==> src/rtl/adder_2_inputs_accumulator.sv <==
// adder_2_inputs_accumulator
// Accepts {carry_out, result} beats from the upstream 2-input adder and sums
// BEATS of them into a saturating ACC_WIDTH accumulator. It also counts the
// beats that carried out. The finished frame is held on a registered
// valid/ready port until downstream takes it.
//
// state | meaning
// IDLE  | out of reset, waiting one edge before accepting beats
// ACCUM | accepting beats, in_ready=1
// HOLD  | frame complete, out_valid=1, beats refused until out_ready

module adder_2_inputs_accumulator #(
  parameter int WIDTH     = 4,
  parameter int BEATS     = 4,
  parameter int ACC_WIDTH = 8
) (
  input  logic                         clk,
  input  logic                         rst_n,
  input  logic                         clear,
  input  logic                         in_valid,
  output logic                         in_ready,
  input  logic [WIDTH-1:0]             result,
  input  logic                         carry_out,
  output logic                         out_valid,
  input  logic                         out_ready,
  output logic [ACC_WIDTH-1:0]         sum_out,
  output logic [$clog2(BEATS+1)-1:0]   carry_count,
  output logic                         overflow
);

  localparam int CW = $clog2(BEATS+1);
  localparam int SW = ACC_WIDTH + 1;
  localparam logic [ACC_WIDTH-1:0] ACC_MAX = {ACC_WIDTH{1'b1}};
  localparam logic [CW-1:0]        LAST_BEAT = CW'(BEATS - 1);

  typedef enum logic [1:0] {
    IDLE  = 2'd0,
    ACCUM = 2'd1,
    HOLD  = 2'd2
  } state_t;

  state_t                state_q;
  logic [ACC_WIDTH-1:0]  acc_q;
  logic [CW-1:0]         beat_q;
  logic [CW-1:0]         carry_q;
  logic                  ovf_q;
  logic                  in_ready_q;
  logic                  out_valid_q;

  logic                  accept;
  logic [SW-1:0]         acc_sum_d;
  logic                  sat_d;
  logic [ACC_WIDTH-1:0]  acc_d;

  // Beat acceptance and the one-bit-wider add with clamp; the operand is only
  // used when a beat is accepted, so idle-cycle X on result never reaches state.
  always_comb begin
    accept    = in_valid && in_ready_q && (state_q == ACCUM);
    acc_sum_d = {1'b0, acc_q} + SW'({carry_out, result});
    sat_d     = acc_sum_d[ACC_WIDTH];
    acc_d     = sat_d ? ACC_MAX : acc_sum_d[ACC_WIDTH-1:0];
  end

  // Frame FSM with all outputs registered; clear beats every event but reset.
  always_ff @(posedge clk or negedge rst_n) begin
    if (!rst_n) begin
      state_q     <= IDLE;
      acc_q       <= '0;
      beat_q      <= '0;
      carry_q     <= '0;
      ovf_q       <= 1'b0;
      in_ready_q  <= 1'b0;
      out_valid_q <= 1'b0;
    end else if (clear) begin
      state_q     <= ACCUM;
      acc_q       <= '0;
      beat_q      <= '0;
      carry_q     <= '0;
      ovf_q       <= 1'b0;
      in_ready_q  <= 1'b1;
      out_valid_q <= 1'b0;
    end else begin
      case (state_q)
        IDLE: begin
          state_q    <= ACCUM;
          in_ready_q <= 1'b1;
        end
        ACCUM: begin
          if (accept) begin
            acc_q  <= acc_d;
            ovf_q  <= ovf_q | sat_d;
            beat_q <= beat_q + CW'(1);
            if (carry_out) begin
              carry_q <= carry_q + CW'(1);
            end
            if (beat_q == LAST_BEAT) begin
              state_q     <= HOLD;
              in_ready_q  <= 1'b0;
              out_valid_q <= 1'b1;
            end
          end
        end
        HOLD: begin
          // Totals stay frozen until consumed; the consuming edge starts
          // a fresh frame and accepts no beat of its own.
          if (out_ready) begin
            state_q     <= ACCUM;
            acc_q       <= '0;
            beat_q      <= '0;
            carry_q     <= '0;
            ovf_q       <= 1'b0;
            in_ready_q  <= 1'b1;
            out_valid_q <= 1'b0;
          end
        end
        default: begin
          state_q     <= IDLE;
          in_ready_q  <= 1'b0;
          out_valid_q <= 1'b0;
        end
      endcase
    end
  end

  assign in_ready    = in_ready_q;
  assign out_valid   = out_valid_q;
  assign sum_out     = acc_q;
  assign carry_count = carry_q;
  assign overflow    = ovf_q;

endmodule

==> config.mk <==
export PLATFORM = asap7
export DESIGN_NAME = adder_2_inputs_accumulator
export DESIGN_NICKNAME = d
export VERILOG_FILES = /design/src/rtl/adder_2_inputs_accumulator.sv
export SDC_FILE = /design/constraint.sdc
export NUM_CORES = 1
export LEC_CHECK = 0
export BUFFER_PORTS_ARGS = -buffer_cell BUFx2_ASAP7_75t_R
export CAP_MARGIN = 20
export CORE_MARGIN = 1
export CORE_UTILIZATION = 60
export CORNER = BC
export CTS_CLUSTER_SIZE = 30
export DETAILED_ROUTE_END_ITERATION = 8
export GPL_TIMING_DRIVEN = 0
export PLACE_DENSITY = 0.95
export SLEW_MARGIN = 20
export SYNTH_ARGS = -nofsm -noshare
export SYNTH_HDL_FRONTEND = slang
export SYNTH_SLANG_ARGS = --single-unit
==> constraint.sdc <==
# times in ps, capacitances in fF
create_clock -name clk -period 530 [get_ports clk]
set_input_delay 79.5 -clock clk [delete_from_list [all_inputs] [get_ports clk]]
set_output_delay 79.5 -clock clk [all_outputs]
set_load 3 [all_outputs]
Yosys cells after proc, flatten, opt, wreduce, memory -nomap -nowiden
Index checks and enable logic that the tools add are counted.
Widths: inputs -> output; s select.
{ "word_totals": {"register_bits": 19, "elab_cells": 58} }
{ "classes": {"addsub": 3, "eq_ne": 8, "muxes": 31, "bitwise_logic": 1, "n_reduce_logical": 8} }
{ "ops": {"columns": ["cell", "count"], "rows": [
  ["$mux 8", 4],
  ["$mux 3", 6],
  ["$pmux 8 s2", 1],
  ["$pmux 3 s2", 2],
  ["$mux 1", 10],
  ["$add 8x5->9", 1],
  ["$ne 3x3->1 const B", 3],
  ["$mux 2", 4],
  ["$reduce_and 4->1", 2],
  ["$add 3x1->3 const B", 2],
  ["$pmux 1 s3", 2],
  ["$pmux 2 s3", 1],
  ["$reduce_and 3->1", 2],
  ["$eq 3x2->1 const B", 1],
  ["$ne 3x2->1 const B", 1],
  ["$reduce_bool 3->1", 1],
  ["$eq 2x1->1 const B", 1],
  ["$eq 2x2->1 const B", 1],
  ["$logic_and 1x1->1", 2],
  ["$logic_not 2->1", 1],
  ["$ne 2x2->1 const B", 1],
  ["$pmux 1 s2", 1],
  ["$or 1x1->1", 1]
]} }

Longest topological paths before layout
Gate-level depths: netlist of run 1.
{ "logic_depth": {"ltp_word": 5, "depth_mapped": 9} }

Worst setup path before layout of run 1
OpenSTA, ideal clock, no wires.
{ "synth_timing": {"path_kind": "input to register", "from": "input port result[0]", "to": "register acc_q[6] (netlist: sum_out[6])", "t_arrival_ps": 230.3, "required_ps": 524.0, "slack_ps": 293.7, "cell_stages": 8, "path_buffers": 0, "path_cell_list": "NAND2x1 -> FAx1 -> AND2x2 -> AO221x1 -> AO21x1 -> AO21x1 -> AO21x1 -> OA211x2"} }
{ "synth_via": {"elab_chain_cells": 5} }
{ "synth_rtl": {"columns": ["element", "line_no", "source"], "rows": [
  ["start, declared", "22", "input logic [WIDTH-1:0] result,"],
  ["$add 8x5->9", "59", "acc_sum_d = {1'b0, acc_q} + SW'({carry_out, result});"],
  ["$mux 8", "61", "acc_d = sat_d ? ACC_MAX : acc_sum_d[ACC_WIDTH-1:0];"],
  ["$mux 8", "89", "if (accept) begin"],
  ["$pmux 8 s2", "83", "case (state_q)"],
  ["$mux 8", "74", "end else if (clear) begin"],
  ["end signal, assigned", "68", "acc_q <= '0;"],
  ["end signal, assigned", "76", "acc_q <= '0;"],
  ["end signal, assigned", "90", "acc_q <= acc_d;"],
  ["end, declared", "43", "logic [ACC_WIDTH-1:0] acc_q;"]
]} }
No other way between the ends. The select of a mux whose other input is x is not followed.
A chain may end at the register's enable or synchronous reset.

Final worst setup path of run 1
{ "layout_timing": {"from": "register acc_q[0] (netlist: sum_out[0])", "to": "register acc_q[6] (netlist: sum_out[6])"} }
{ "layout_via": {"elab_chain_cells": 5} }
{ "layout_rtl": {"columns": ["element", "line_no"], "rows": [
  ["$add 8x5->9", "59"],
  ["$mux 8", "61"],
  ["$mux 8", "89"],
  ["$pmux 8 s2", "83"],
  ["$mux 8", "74"]
]} }
No other way between the ends. The select of a mux whose other input is x is not followed.

==> run summary, run 1 <==
#FFs+latches synth = 18
CP max stage cell = DFFASRHQNx1
total track usage = 7.81%
number of global-route vias before repair = 1375
cts repair resizes = 0
grt ovf = 0
share of cells above drive strength 1 = 32.6%
fill count = 154
Setup crit end kind = flip-flop
post-DR wirelength/cell = 1.57 um
ratio of final minimum period to clock period = 43.8%
H-tree Lvls = 1
ys flop type = DFFASRHQNx1
Post-CTS Setup Bufs = 0
delay-heaviest family, CP = compound AO/OA/AOI/OAI gates
CP Cell Sequence = INVx1 -> NAND2x1 -> FAx1 -> AND2x2 -> AO221x1 -> AO21x1 -> AO21x1 -> AO21x1 -> OA211x2
first-pass GRT wire length = 581 um
Final Hold Fails = 0
pwr dens = 6050 nW/um2
minimum clock period = 232 ps
r2r endpoint = sum_out[6]
Worst Setup Start Kind = flip-flop
reg2reg path depth = 9
maximum clock insertion buffer count = 2
Leakage = 11.2 nW
Detail Route Antenna Nets = 0
Ys Warns = 1
HP Class = reg -> reg
DPL Wire Length = 274 um
Slew @ Worst Pin = 82.5 ps
Max-Slew Margin vs Limit = 74.2%
placer congestion estimate = 0.502
Final Setup Violations = 0
Hold EP = sum_out[5]
# diodes = 0
Avg Cell Area, Syn = 0.130 um2
Max stage delay on crit path = 50 ps
M3 wire length = 182 um
Placement Rows = 20
hold_sp = sum_out[5]
synthesized area = 18.1 um2
Final Slew Violations = 0
sequential share of the synthesized area = 37.8%
VDD IR-drop max = 0.00381 V
run status = finished, final reports clean
Clk Latency, worst-skew pair = 34 ps
I/O Buffers = 21
DIE WIDTH = 7.48 um
Cells after Synth = 139
Hold Crit Depth = 1
Root Driver = BUFx2
final core occ = 74.3%
R2R Setup Slk = 298 ps
top achievable clock speed = 4.31 GHz
CTS clock-pin slew for the worst setup and hold paths = 23 ps
max-cap violations = 0
WP data arrival = 263 ps
most frequent CP cell = AO21x1
Min Hold Slack = 42.8 ps
Vias per Instance = 6.46
initial DRC count = 36
RR Startpoint = sum_out[0]
Die Y = 7.48 um
Starting Density = 61.3%
Core ar. = 29.5 um2
final WL = 348 um
share of synthesized registers carrying an async set or reset = 100%
required time of the worst setup path = 561 ps
I/O pins = 24
RSZ-0062 raised after global routing = no
1st-pass router iterations = 4
largest net degree at the start of global routing = 19
distinct cell type count after synthesis = 35
TritonCTS Sinks = 18
crit path kind = reg -> reg
Nets = 193
DR WL M4 = 34 um
detailed-route via count = 1428
Hold-fix buffers, CTS = 0
CTS tree = done
DIE AREA = 56.0 um2
Buffers & Inverters on Critical Path = 1
critical-path maximum fanout = 3
M2 WL = 115 um
Area Growth Syn to Fin = 21.2%
CTS buffer count = 3
Worst Skew = 2.16 ps
DR DRC count = 0
total negative slack = 0 ps
## state kept, by name (all words and copies together) (netlist names)
| name | cells |
|---|---|
| beat_q | 3 |
| carry_count | 3 |
| out_valid | 1 |
| overflow | 1 |
| state_q | 2 |
| sum_out | 8 |
## routing by layer
layer  part of all wire, %  up-vias  track usage, %
M4                     9.8       21            1.96
M2                      33      763            16.0
M6                       0        0               0
M3                      52       98            16.8
M1                       -      546               -
M7                       0        -               0
M5                     4.3        0            3.26
## layout make-up
class                      count  area, um2  share of cell area, %
multi-input combinational     93       9.74                   44.5
sequential                    18       6.82                   31.2
timing repair buffer          21       1.53                   7.00
tap                           40       1.17                   5.33
inverter                      24       1.14                   5.20
tie                           18      0.787                   3.60
clock buffer                   4      0.394                   1.80
buffer                         3      0.306                   1.40
## cell families after synthesis
| logic type | count (synthesis) | synth area share, % |
|---|---|---|
| xor+xnor | 3 | 2.67 |
| flops | 18 | 37.8 |
| buf+inv | 27 | 8.00 |
| fa+ha+maj | 1 | 1.13 |
| other cells | 1 | 0.242 |
| compound gates | 50 | 29.3 |
| simple gates | 39 | 20.8 |
## cells in the mapped netlist (2+ instances only)
cell / instances / share of area [%]
AND4x1: 3 / 1.7
AO221x1: 3 / 2.4
OA21x2: 5 / 2.8
INVx1: 21 / 5.1
OR3x1: 2 / 0.97
OA211x2: 3 / 1.9
NOR2x1: 5 / 2.4
AOI21x1: 5 / 3.2
XOR2x2: 2 / 1.8
AO21x1: 25 / 12
DFFASRHQNx1: 18 / 38
AND2x2: 8 / 3.9
AND3x1: 4 / 1.9
OR4x1: 3 / 1.7
AO32x1: 3 / 1.9
OR2x2: 5 / 2.4
OAI21x1: 3 / 1.9
NAND2x1: 4 / 1.9
## placed cells by master, fill, tap and decap left out, types with 2 or more instances in the layout
master,instances
AOI21x1,5
AO32x1,3
OR4x1,3
AND3x1,4
TIEHIx1,18
NOR2x1,5
BUFx2,25
AO21x1,25
AND2x2,8
AO221x1,3
OR3x1,2
OAI21x1,3
INVx1,21
OR2x2,5
AND4x1,3
XOR2x2,2
DFFASRHQNx1,18
OA211x2,3
NAND2x1,4
OA21x2,5
## worst reg2reg max path: cells and delay by family, from the launching register on
kind | cells | stage delay (ps)
flip-flops | 1 | 50
adder cells (fa/ha/maj) | 1 | 22
AO/OA/AOI/OAI | 5 | 106
AND/OR/NAND/NOR | 2 | 37
buffers and inverters | 1 | 14
## where the power goes
group / switching (mW) / leakage, nW / internal, mW
sequential: 0.00607 / 1.90 / 0.0419
combinational: 0.0275 / 9.04 / 0.0243
clock: 0.0165 / 0.283 / 0.0161
## through the flow
| stage | worst slack [ps] | total power, mW | cell area [um2] | instances |
|---|---|---|---|---|
| finish | 298 | 0.132 | 21.9 | 221 |
| global route | 293 | 0.136 | 21.9 | 221 |
| CTS | 299 | 0.132 | 21.9 | 221 |
| floorplan | 294 | 0.0886 | 18.8 | 156 |
| detailed placement | 271 | 0.101 | 21.5 | 217 |
| global placement | 272 | 0.0993 | 21.5 | 217 |
## worst max-delay path by stage
| stage | startpoint | end | depth (start not counted) | slack [ps] |
|---|---|---|---|---|
| 3_3_place_gp | result[0] | sum_out[6] | 9 | 272 |
| 4_1_cts | sum_out[0] | sum_out[6] | 9 | 299 |
| 2_1_floorplan | result[0] | sum_out[6] | 8 | 294 |
| 5_1_grt | sum_out[0] | sum_out[6] | 9 | 293 |
| 6_report | sum_out[0] | sum_out[6] | 9 | 298 |
| 3_5_place_dp | result[0] | sum_out[6] | 9 | 271 |
No activity file was read; power rests on OpenSTA's default activity.
==> inputs of run 2 (changes only) <==
--- a/config.mk
+++ b/config.mk
@@ -8,12 +8,12 @@
 export BUFFER_PORTS_ARGS = -buffer_cell BUFx2_ASAP7_75t_R
 export CAP_MARGIN = 20
 export CORE_MARGIN = 1
-export CORE_UTILIZATION = 60
+export CORE_UTILIZATION = 56
 export CORNER = BC
 export CTS_CLUSTER_SIZE = 30
 export DETAILED_ROUTE_END_ITERATION = 8
 export GPL_TIMING_DRIVEN = 0
-export PLACE_DENSITY = 0.95
+export PLACE_DENSITY = 0.93
 export SLEW_MARGIN = 20
 export SYNTH_ARGS = -nofsm -noshare
 export SYNTH_HDL_FRONTEND = slang
==> constraint.sdc (replaced) <==
# times in ps, capacitances in fF
create_clock -name clk -period 230 [get_ports clk]
set_input_delay 34.5 -clock clk [delete_from_list [all_inputs] [get_ports clk]]
set_output_delay 34.5 -clock clk [all_outputs]
set_load 3 [all_outputs]
==> run summary, run 2 (synthesis gave the netlist of run 1 again) <==
Core ar. = 30.3 um2 (+3.0%)
Leakage = 11.2 nW (-0.46%)
Worst Setup Start Kind = flip-flop
Hold-fix buffers, CTS = 0 (unchanged)
required time of the worst setup path = 261 ps (-300 ps)
DIE WIDTH = 7.68 um (+2.6%)
top achievable clock speed = 4.41 GHz (+2.3%)
Placed Cells = 217 (unchanged)
placer congestion estimate = 0.482 (-3.9%)
delay-heaviest family, CP = compound AO/OA/AOI/OAI gates
Psw = 0.113 mW (+130%)
H-tree Lvls = 1 (unchanged)
Area Growth Syn to Fin = 20.8%
WP data arrival = 257 ps (-5 ps)
Final Slew Violations = 0 (unchanged)
part of the power in registers = 39.0% (+2.8 points)
Min Hold Slack = 5.50 ps (-37.4 ps)
Sw Ratio = 39.8% (+2.0 points)
Max-Slew Margin vs Limit = 74.1% (-0.091 points)
Detail Route Antenna Nets = 0 (unchanged)
Die Y = 7.68 um (+2.6%)
final worst setup slack = 3.25 ps (-295 ps)
Vias per Instance = 6.59 (+2.0%)
Top Usage Layer GRT = M3
Starting Density = 59.5% (-1.8 points)
commonest non-fill, non-tap cells in the layout = AO21x1, BUFx2, INVx1, DFFASRHQNx1, TIEHIx1
max reg flops = 8 (unchanged)
Clk pwr share = 18.5% (-6.1 points)
final WL = 359 um (+3.2%)
Setup crit end kind = flip-flop
critical-path maximum fanout = 3 (unchanged)
CTS buffer count = 3 (unchanged)
Buffers & Inverters on Critical Path = 1 (unchanged)
VDD IR-drop max = 0.00949 V (+150%)
I/O pins = 24 (unchanged)
CP Cell Sequence = INVx2 -> NAND2x1 -> FAx1 -> AND2x2 -> AO221x1 -> AO21x1 -> AO21x1 -> AO21x1 -> OA211x2
HP Class = in -> async
largest net degree at the start of global routing = 19 (unchanged)
Worst Skew = 2.68 ps (+0.518 ps)
TritonCTS Sinks = 18 (unchanged)
run status = finished, final reports clean
Placement Rows = 20 (unchanged)
Final Hold Fails = 0 (unchanged)
M2 Use GR = 14.4% (-1.6 points)
I/O Buffers = 21 (unchanged)
grt M4 use = 2.19% (+0.23 points)
Max stage delay on crit path = 51 ps (about the same)
max-cap violations = 0 (unchanged)
minimum clock period = 227 ps (-5.14 ps)
post-DR wirelength/cell = 1.62 um (+3.2%)
total track usage = 7.68% (-0.13 points)
Finished Layout Cells = 221 (unchanged)
Slew @ Worst Pin = 82.8 ps (+0.291 ps)
combinational fraction of design power = 42.5% (+3.3 points)
detailed-route via count = 1457 (+2.0%)
CTS tree = done
Root Driver = BUFx2
dpl ws = 3.14 ps (-267 ps)
internal power = 0.171 mW (+110%)
# diodes = 0 (unchanged)
M3 usage = 17.8% (+1.0 points)
grt ovf = 0 (unchanged)
CP max stage cell = DFFASRHQNx1
1st-pass router iterations = 2 (-2)
Nets = 194 (+0.52%)
first-pass GRT wire length = 593 um (+2.1%)
initial DRC count = 28 (-22%)
maximum clock insertion buffer count = 2 (unchanged)
DPL Wire Length = 283 um (+3.4%)
Final Setup Violations = 0 (unchanged)
crit path kind = reg -> reg
ratio of final minimum period to clock period = 98.6% (+55 points)
DR DRC count = 0 (unchanged)
CTS clock-pin slew for the worst setup and hold paths = 21 ps (-3 ps)
total negative slack = 0 ps (unchanged)
DIE AREA = 58.9 um2 (+5.2%)
Clk Latency, worst-skew pair = 33 ps (about the same)
number of global-route vias before repair = 1451 (+5.5%)
pwr dens = 13000 nW/um2 (+120%)
share of cells above drive strength 1 = 33.1% (+0.55 points)
most frequent CP cell = AO21x1
## run 2: changes by cell type in the layout (fill, tap and decap cells not counted)
| cell | previous run | this run |
|---|---|---|
| BUFx8 | 1 | 0 |
| INVx1 | 21 | 20 |
| BUFx3 | 1 | 2 |
| INVx2 | 1 | 2 |
## run 2: cell type report
cell class | instances | area, um2
tap | 40 | 1.17
buffer | 3 | 0.306
fill | 155 | 8.51
tie | 18 | 0.787
clock buffer | 3 | 0.219
timing repair buffer | 22 | 1.62
inverter | 24 | 1.15
multi-input combinational | 93 | 9.74
sequential | 18 | 6.82
## run 2: through the flow
stage          area [um2]  utilization [%]  power (mW)
6_report             21.8             71.9       0.284
3_3_place_gp         21.5             70.9       0.229
3_5_place_dp         21.5             70.9       0.233
2_1_floorplan        18.8                -       0.204
5_1_grt              21.8             71.9       0.294
4_1_cts              21.7             71.6       0.284
## run 2: worst paths after layout
check,endpoint,slack (ps),from,depth (start not counted)
hold / removal,sum_out[4],5,rst_n,1
max in group asynchronous,sum_out[2],210,rst_n,1
setup reg to reg,sum_out[6],3,sum_out[0],9
hold reg to reg,sum_out[5],42,sum_out[5],1
setup / recovery,sum_out[6],3,sum_out[0],9
min in group clk,state_q[0],13,clear,2
## run 2: power groups by stage
stage          registers (mW)  logic [mW]  clock network [mW]
2_1_floorplan           0.111      0.0928                   0
3_3_place_gp            0.112       0.116                   0
3_5_place_dp            0.114       0.119                   0
4_1_cts                 0.111       0.120              0.0539
5_1_grt                 0.112       0.125              0.0578
6_report                0.111       0.121              0.0527
## run 2: routing by layer
layer	vias to the layer above	wire [um]
M7	-	0
M5	0	15
M6	0	0
M3	101	196
M2	791	111
M4	18	35
M1	547	-
## run 2: timing repair
action,4_1_cts,5_1_grt
resized for setup,0,1
endpoints found under the setup margin,0,1
setup buffers,0,1
==> inputs of run 3 (changes only) <==
--- a/config.mk
+++ b/config.mk
@@ -7,13 +7,15 @@
 export LEC_CHECK = 0
 export BUFFER_PORTS_ARGS = -buffer_cell BUFx2_ASAP7_75t_R
 export CAP_MARGIN = 20
+export CELL_PAD_IN_SITES_DETAIL_PLACEMENT = 0
+export CELL_PAD_IN_SITES_GLOBAL_PLACEMENT = 2
 export CORE_MARGIN = 1
-export CORE_UTILIZATION = 56
+export CORE_UTILIZATION = 36
 export CORNER = BC
 export CTS_CLUSTER_SIZE = 30
 export DETAILED_ROUTE_END_ITERATION = 8
 export GPL_TIMING_DRIVEN = 0
-export PLACE_DENSITY = 0.93
+export PLACE_DENSITY = 0.92
 export SLEW_MARGIN = 20
 export SYNTH_ARGS = -nofsm -noshare
 export SYNTH_HDL_FRONTEND = slang
==> run summary, run 3 (synthesis gave the netlist of run 1 again) <==
Die Y = 9.08 um (+18%)
1st-pass router iterations = 2 (unchanged)
Detail Route Antenna Nets = 0 (unchanged)
max-cap violations = 0 (unchanged)
share of cells above drive strength 1 = 33.9% (+0.73 points)
Root Driver = BUFx2
initial DRC count = 18 (-36%)
DR DRC count = 0 (unchanged)
ratio of final minimum period to clock period = 96.9% (-1.6 points)
required time of the worst setup path = 254 ps (-7 ps)
total negative slack = 0 ps (unchanged)
VDD IR-drop max = 0.00210 V (-78%)
reg2reg path depth = 9 (unchanged)
Nets = 195 (+0.52%)
Starting Density = 38.1% (-21 points)
Final Setup Violations = 0 (unchanged)
dpl ws = 3.11 ps (-0.0367 ps)
WP data arrival = 247 ps (-11 ps)
Leakage = 11.4 nW (+2.1%)
# diodes = 0 (unchanged)
H-tree Lvls = 1 (unchanged)
I/O Buffers = 21 (unchanged)
Cell Area, Placed = 21.8 um2 (+1.4%)
crit path kind = reg -> reg
Placed Cells = 227 (+4.6%)
commonest non-fill, non-tap cells in the layout = AO21x1, BUFx2, INVx1, DFFASRHQNx1, TIEHIx1
TritonCTS Sinks = 18 (unchanged)
RSZ-0062 raised after global routing = yes
Slew @ Worst Pin = 83.1 ps (+0.315 ps)
detailed-route via count = 1424 (-2.3%)
Finished Cell Area = 22.4 um2 (+2.5%)
Design Power = 0.307 mW (+7.8%)
critical-path maximum fanout = 3 (unchanged)
first-pass GRT wire length = 594 um (+0.17%)
Clk Latency, worst-skew pair = 33 ps (about the same)
I/O pins = 24 (unchanged)
number of global-route vias before repair = 1327 (-8.5%)
CTS tree = done
Worst Skew = 2.27 ps (-0.411 ps)
Setup crit end kind = flip-flop
total track usage = 5.79% (-1.9 points)
CTS buffer count = 3 (unchanged)
final worst setup slack = 7.02 ps (+3.77 ps)
Final Hold Fails = 0 (unchanged)
Finished Layout Cells = 233 (+5.4%)
DPL Wire Length = 277 um (-2.1%)
Max-Slew Margin vs Limit = 74.0% (-0.099 points)
minimum clock period = 223 ps (-3.77 ps)
Vias per Instance = 6.11 (-7.3%)
largest net degree at the start of global routing = 19 (unchanged)
max reg flops = 8 (unchanged)
DIE AREA = 82.4 um2 (+40%)
Area Growth Syn to Fin = 23.9%
fill count = 263 (+70%)
pwr dens = 13700 nW/um2 (+5.2%)
Placement Rows = 25 (+25%)
post-DR wirelength/cell = 1.56 um (-4.1%)
Min Hold Slack = 4.14 ps (-1.35 ps)
placer congestion estimate = 0.512 (+6.1%)
HP Class = in -> async
top achievable clock speed = 4.48 GHz (+1.7%)
Core ar. = 47.4 um2 (+56%)
Worst Setup Start Kind = flip-flop
CTS clock-pin slew for the worst setup and hold paths = 24 ps (+3 ps)
final core occ = 47.2% (-25 points)
DIE WIDTH = 9.08 um (+18%)
run status = finished, final reports clean
final WL = 363 um (+1.1%)
maximum clock insertion buffer count = 2 (unchanged)
grt ovf = 0 (unchanged)
Final Slew Violations = 0 (unchanged)
-- run 3: power breakdown --
part           internal [mW]  leakage (nW)  switching (mW)
clock network         0.0372         0.283          0.0382
logic                 0.0574          9.23          0.0634
registers             0.0965          1.90          0.0139
total                  0.191          11.4           0.115
-- run 3: critical path, cell delays in order, from the launching register on --
cell,delay [ps]
DFFASRHQNx1,51
INVx2,12
NAND2x1,11
FAx1,24
OR2x2,22
AO221x1,25
AO21x1,20
AO21x1,15
AO21x1,13
OA211x2,19
-- run 3: final timing paths --
path	start	end	slack, ps
setup / recovery	sum_out[0]	sum_out[6]	7
hold / removal	rst_n	sum_out[6]	4
setup reg to reg	sum_out[0]	sum_out[6]	7
hold reg to reg	sum_out[5]	sum_out[5]	43
max in group asynchronous	rst_n	out_valid	211
min in group clk	clear	state_q[0]	12
-- run 3: cell type report --
class	instances	area (um2)	share of cell area [%]
Multi-Input combinational cell	93	9.74	43.5
Sequential cell	18	6.82	30.5
Timing Repair Buffer	23	1.71	7.63
Tap cell	50	1.46	6.52
Inverter	24	1.15	5.15
Tie cell	18	0.787	3.52
Clock buffer	4	0.394	1.76
Buffer	3	0.306	1.37
-- run 3: timing repair --
action	4_1_cts	5_1_grt
hold buffers	0	0
setup buffers	0	2
endpoints found under the setup margin	0	2
gates resized for setup	0	1
-- run 3: routing by layer --
metal	vias up	share of wire, %	wire, um	global-route usage (%)
M4	19	6.6	24	1.71
M6	0	0	0	0
M7	-	0	0	0
M3	67	50	183	11.7
M1	550	-	-	-
M5	0	4.1	15	2.06
M2	788	38	139	12.6
